**config.mk**
```make
export PLATFORM = ihp-sg13g2
export DESIGN_NAME = spiker_result_fifo
export DESIGN_NICKNAME = d
export VERILOG_FILES = /design/src/rtl/spiker_result_fifo.sv
export SDC_FILE = /design/constraint.sdc
export NUM_CORES = 2
export LEC_CHECK = 0
export BUFFER_PORTS_ARGS = -buffer_cell sg13g2_buf_2
export CAP_MARGIN = 15
export CORE_MARGIN = 30
export CORE_UTILIZATION = 60
export DETAILED_ROUTE_END_ITERATION = 10
export PLACE_DENSITY = 0.84
export SLEW_MARGIN = 20
export SYNTH_ARGS = -nofsm -noshare
export SYNTH_HDL_FRONTEND = slang
export SYNTH_SLANG_ARGS = --single-unit
```
**constraint.sdc**
```tcl
create_clock -name clk_i -period 3.5 [get_ports clk_i]
set_input_delay 0.7 -clock clk_i [delete_from_list [all_inputs] [get_ports clk_i]]
set_output_delay 0.7 -clock clk_i [all_outputs]
set_load 0.01 [all_outputs]
```
**src/rtl/spiker_result_fifo.sv**
```systemverilog
// ---------------------------------------------------------------------------
// spiker_result_fifo
//
// Buffers spike frames from the SNN core and hands them to the adapter
// register file. Incoming frames pass a run-time decimator (keeps 1 of every
// decim_i+1 accepted frames). Kept frames go into a DEPTH-entry FIFO. The
// head frame is presented as N_REG words of WIDTH bits.
//
// When the FIFO is full it either back-pressures (mode_i = 0) or overwrites
// the oldest entry (mode_i = 1).
//
// Ports
//   clk_i, rst_ni     clock, asynchronous active-low reset
//   clr_i             synchronous flush of FIFO, decimator, overflow, frame_cnt
//   mode_i            0 = back-pressure when full, 1 = overwrite oldest
//   decim_i           keep period minus 1 (0 = keep every frame)
//   in_valid_i/in_ready_o/in_data_i   spike frame input handshake
//   pop_i             host consumed the head frame
//   out_valid_o       FIFO non-empty
//   out_words_o       head frame, word i at [(i+1)*WIDTH-1 -: WIDTH]
//   level_o           frames stored
//   sample_o          one-cycle pulse per frame written
//   overflow_o        sticky, set when a stored frame was overwritten
//   frame_cnt_o       frames written since reset/clr, wraps at 2^16
// ---------------------------------------------------------------------------
module spiker_result_fifo #(
    parameter int WIDTH      = 32,
    parameter int N_REG      = 24,
    parameter int DATA_WIDTH = 800,
    parameter int DEPTH      = 4,
    parameter int DEC_W      = 4
) (
    input  logic                         clk_i,
    input  logic                         rst_ni,
    input  logic                         clr_i,
    input  logic                         mode_i,
    input  logic [DEC_W-1:0]             decim_i,
    input  logic                         in_valid_i,
    output logic                         in_ready_o,
    input  logic [DATA_WIDTH-1:0]        in_data_i,
    input  logic                         pop_i,
    output logic                         out_valid_o,
    output logic [N_REG*WIDTH-1:0]       out_words_o,
    output logic [$clog2(DEPTH+1)-1:0]   level_o,
    output logic                         sample_o,
    output logic                         overflow_o,
    output logic [15:0]                  frame_cnt_o
);

    localparam int FW = N_REG * WIDTH;
    localparam int AW = $clog2(DEPTH);
    localparam int LW = $clog2(DEPTH + 1);

    // Storage and pointers. Pointers carry one extra MSB so that
    // full (MSBs differ, index equal) and empty (equal) are distinct.
    logic [DEPTH-1:0][FW-1:0]     mem;
    logic [AW:0]                  wr_ptr, rd_ptr;
    logic [DEC_W-1:0]             dec_cnt;
    logic                         overflow;
    logic                         sample;
    logic [15:0]                  frame_cnt;

    logic [N_REG-1:0][WIDTH-1:0]  wr_frame;
    logic [AW:0]                  count;
    logic                         full, empty;
    logic                         hs, keep, wr_en, pop_ok, ovw, rd_adv;

    // Unpack the kept part of the spike frame into result words.
    for (genvar i = 0; i < N_REG; i++) begin : g_word
        assign wr_frame[i] = in_data_i[(i+1)*WIDTH-1 -: WIDTH];
    end

    // Bits above N_REG*WIDTH are intentionally dropped.
    if (DATA_WIDTH > FW) begin : g_hi
        logic unused_hi;
        assign unused_hi = ^in_data_i[DATA_WIDTH-1:FW];
    end

    assign count = wr_ptr - rd_ptr;
    assign empty = (wr_ptr == rd_ptr);
    assign full  = (wr_ptr[AW] != rd_ptr[AW]) &&
                   (wr_ptr[AW-1:0] == rd_ptr[AW-1:0]);

    // Depends only on registered state and mode_i, never on pop_i.
    assign in_ready_o = mode_i | ~full;

    // Every handshake ticks the decimator. The >= test means a lowered
    // decim_i releases the counter on the next handshake instead of
    // waiting for a wrap.
    assign hs     = in_valid_i & in_ready_o;
    assign keep   = hs & (dec_cnt >= decim_i);
    assign wr_en  = keep & ~clr_i;
    assign pop_ok = pop_i & ~empty & ~clr_i;

    // A write into a full FIFO is only possible in overwrite mode. Without
    // a pop, the oldest entry is discarded by advancing the read pointer.
    assign ovw    = wr_en & full & ~pop_ok;
    assign rd_adv = pop_ok | ovw;

    always_ff @(posedge clk_i or negedge rst_ni) begin
        if (!rst_ni) begin
            wr_ptr <= '0;
            rd_ptr <= '0;
        end else if (clr_i) begin
            // Flush by catching the reader up. Storage keeps its contents.
            rd_ptr <= wr_ptr;
        end else begin
            if (wr_en)  wr_ptr <= wr_ptr + 1'b1;
            if (rd_adv) rd_ptr <= rd_ptr + 1'b1;
        end
    end

    always_ff @(posedge clk_i or negedge rst_ni) begin
        if (!rst_ni) begin
            mem <= '0;
        end else if (wr_en) begin
            mem[wr_ptr[AW-1:0]] <= wr_frame;
        end
    end

    always_ff @(posedge clk_i or negedge rst_ni) begin
        if (!rst_ni) begin
            dec_cnt <= '0;
        end else if (clr_i) begin
            dec_cnt <= '0;
        end else if (hs) begin
            dec_cnt <= keep ? '0 : dec_cnt + 1'b1;
        end
    end

    always_ff @(posedge clk_i or negedge rst_ni) begin
        if (!rst_ni) begin
            overflow  <= 1'b0;
            sample    <= 1'b0;
            frame_cnt <= '0;
        end else begin
            sample <= wr_en;
            if (clr_i) begin
                overflow  <= 1'b0;
                frame_cnt <= '0;
            end else begin
                if (ovw)   overflow  <= 1'b1;
                if (wr_en) frame_cnt <= frame_cnt + 16'd1;
            end
        end
    end

    assign out_valid_o = ~empty;
    assign out_words_o = mem[rd_ptr[AW-1:0]];
    assign level_o     = LW'(count);
    assign sample_o    = sample;
    assign overflow_o  = overflow;
    assign frame_cnt_o = frame_cnt;

endmodule

```
==> flow_summary.toml <==
[route]
route.metal4.wl_um = 16500
drt-initial-drc-count = 4798
routed_wirelength_um = 577000
drc = 0
postRouteAntennaNets = 0
vias = 81090
wire_per_inst_um = 54.4
via_per_inst = 7.64
dr.pass1.iters = 7
wl_metal3_um = 270000
metal2_length_um = 288000

[floorplan]
taps = 0
initial_core_util_pct = 60.3
rows = 172
pin_count = 1601
die_w_um = 713
core_sq_um = 424000
die-area_sq_um = 509000
die_h_um = 713

[clock_tree]
cts_sinks = 3100
cts_buffer_depth = 4
h-tree-depth = 6
clkLatencyLatePin_ns = 0.49
postCtsSetupBuffers = 0
cts_tree = "built"
hold_buffers = 0
clkSlewWorstSetupHoldPaths_ns = 0.02
numCtsBuffers = 469
clockRootBuffer = "buf_16"

[sta]
layout_worst_path_cycle_share_pct = 92.7
layout_setup_ws_ns = 0.255
finalSetupTns_ns = 0
worst_pin_slew_ns = 0.471
slew_headroom_pct = 81.2
fanout_violations = 1
slew_viol_final = 0
setup_viol = 0
clock.fmax_ghz = 0.308
rsz0062_at_grt = "no"
hold_viol_final = 0
clock_skew_ns = 0.0191
period_minus_slack_ns = 3.24

[pwr]
power_w = 0.118
comb_power_share_pct = 22.1
p_sw_w = 0.0239
clock_power_share_pct = 25.8
p_leak_nw = 11300
p_per_area_nw_per_um2 = 413
internal_power_w = 0.0942
vdd_drop_max_v = 0.00912
seq_power_share_pct = 52.1
switching_share_pct = 20.2

[critical_path]
path_class = "reg2out"
crit_path_start = "rd_ptr[1]"
reg2reg_depth = 9
cp_data_arrival_time_ns = 2.54
max_stage_delay_ns = 0.32
end_kind = "output pin"
path_max_fanout = 8
crit_required_ns = 2.80
crit_path_frequent_cell = "buf_1"
r2r-start = "rd_ptr[1]"
slowest_stage = "buf_1"
worstSetupPathDepth = 7
path_cells = "buf_1 -> buf_1 -> buf_1 -> buf_1 -> buf_1 -> mux4_1 -> buf_2"
r2r_end = "mem[300]"
r2r_setup_slack_ns = 0.69
crit_path_start_kind = "flip-flop"
cp_num_buf_inv = 6
crit_family = "buffers and inverters"

[outcome]
failed_checks = "fanout limit"
status = "finished with violations"

[cells_and_area]
drive_gt1_share_pct = 21.3
area_growth_pct = 11.7
stdcell_count = 10607
final_common_cell = "dfrbpq_1"
final_cell_mix = "3,099 x dfrbpq_1, 3,087 x mux2_1, 1,708 x buf_2"
fin_nets = 11386

[synth]
syn_nets = 9274
yosysUniqueCellTypes = 34
syn_avg_cell_area_sq_um = 30.3
netlist_area_sq_um = 256000
synth_comb_area_leader = "multiplexers"
yosys_warnings = 1
synth-simple-area-share_pct = 0.439
synth_mux_area_share_pct = 33.3
yosysSeqAreaShare_pct = 59.3
synthTopCellsByArea = "dfrbpq_1 59%, mux2_1 22%, mux4_1 11%"
ys_seq_elements = 3100
synth_compound_area_share_pct = 0.0921
synth_ff_type = "dfrbpq_1"
synth_top_cell_by_area = "dfrbpq_1"
synth_top_area_share_pct = 59.3
netlist_instances = 8464
synth_xor_area_share_pct = 0.0453

[grt]
grt_pass1_vias = 88217
grt_overflow_total = 0
grt_max_degree = 17
antenna_found_initial = 48
grt_use_total_pct = 13.9
grt_pass1_wl_um = 809000

[place]
port_buffers = 1568
gp_congestion = 0.642
dp_hpwl_um = 453000
place_inst = 10105
place_ws_ns = 0.486

[hold_path]
hold-path-endpoint = "dec_cnt[3]"
min-delay-start = "dec_cnt[3]"
hold_class = "reg2reg"
hold_depth = 2

[flow_run]
max_cap_viol_count = 0
-- power by group through the flow --
| stage | logic [W] | clock network [W] | registers, W |
|---|---|---|---|
| 2_1_floorplan | 0.0178 | 0 | 0.0607 |
| 3_3_place_gp | 0.0255 | 0 | 0.0613 |
| 3_5_place_dp | 0.0258 | 0 | 0.0618 |
| 4_1_cts | 0.0260 | 0.0303 | 0.0615 |
| 5_1_grt | 0.0272 | 0.0315 | 0.0620 |
| 6_report | 0.0262 | 0.0305 | 0.0615 |
-- registers in the layout, summed over array words and instances, names as in the netlist --
register,cells
mem,3072
dec_cnt,4
wr_ptr,3
sample_o,1
frame_cnt_o,16
overflow_o,1
rd_ptr,3
-- how the worst max path moves through the flow --
stage | to | slack, ns
finish | out_words_o[445] | 0.26
global placement | mem[296] | 0.49
floorplan | mem[1000] | 1.47
detailed placement | out_words_o[580] | 0.49
global route | out_words_o[731] | 0.008
CTS | out_words_o[544] | 0.006
-- worst register-to-register path, stage delays in order (launching register included) --
cell and delay, ns:
dfrbpq_1 0.31, xor2_1 0.18, or3_1 0.23, o21ai_1 0.38
or4_1 0.51, buf_4 0.25, buf_1 0.21, buf_2 0.22
buf_1 0.22, mux2_1 0.21
-- timing repair --
action / CTS / global route
resized for setup: 10 / 17
pin swaps: 0 / 0
endpoints found under the setup margin: 149 / 71
-- metal layers --
metal   track usage (%)  part of all wire (%)  up-vias
Metal1                -                     -    38144
Metal2             31.9                    50    41131
Metal3             23.5                    47     1710
Metal4            0.705                   2.9      105
Metal5            0.237                  0.46        -
-- stage by stage --
step | utilization (%) | area (sq um) | hold WS, ns
2_1_floorplan | - | 256000 | 0.270
3_3_place_gp | 62.2 | 264000 | 0.298
3_5_place_dp | 62.2 | 264000 | 0.294
4_1_cts | 67.4 | 286000 | 0.192
5_1_grt | 67.4 | 286000 | 0.215
6_report | 67.4 | 286000 | 0.307
-- logic make-up (layout without fill, tap and decap cells) --
family,count (synthesis),count (layout)
AOI/OAI and AO/OA,23,23
other,0,20
muxes,3855,3855
xor gates and xnor gates,8,8
and+or+nand+nor,121,121
buffers and inverters,1357,3480
DFF,3100,3100
-- synth_stat cells (3+ instances only) --
library cell / count
nand2_1: 14
buf_4: 21
o21ai_1: 7
a21oi_1: 9
mux4_1: 768
nor2b_1: 19
nor3_1: 16
nand4_1: 6
and4_1: 3
nor2_1: 25
buf_2: 49
buf_16: 79
mux2_1: 3087
or2_1: 6
dfrbpq_1: 3100
buf_8: 269
xor2_1: 4
nor4_1: 5
xnor2_1: 4
nand3_1: 6
inv_1: 8
nand2b_1: 8
buf_1: 931
-- final cells by class --
class                      count  area, sq um
antenna                       20          109
clock buffer                 481        21800
clock inverter                 1         10.9
fill                       16071       138000
inverter                       8         43.5
multi-input combinational   4007        86800
sequential                  3100       152000
timing repair buffer        2990        25500
No activity file was read; power rests on OpenSTA's default activity.
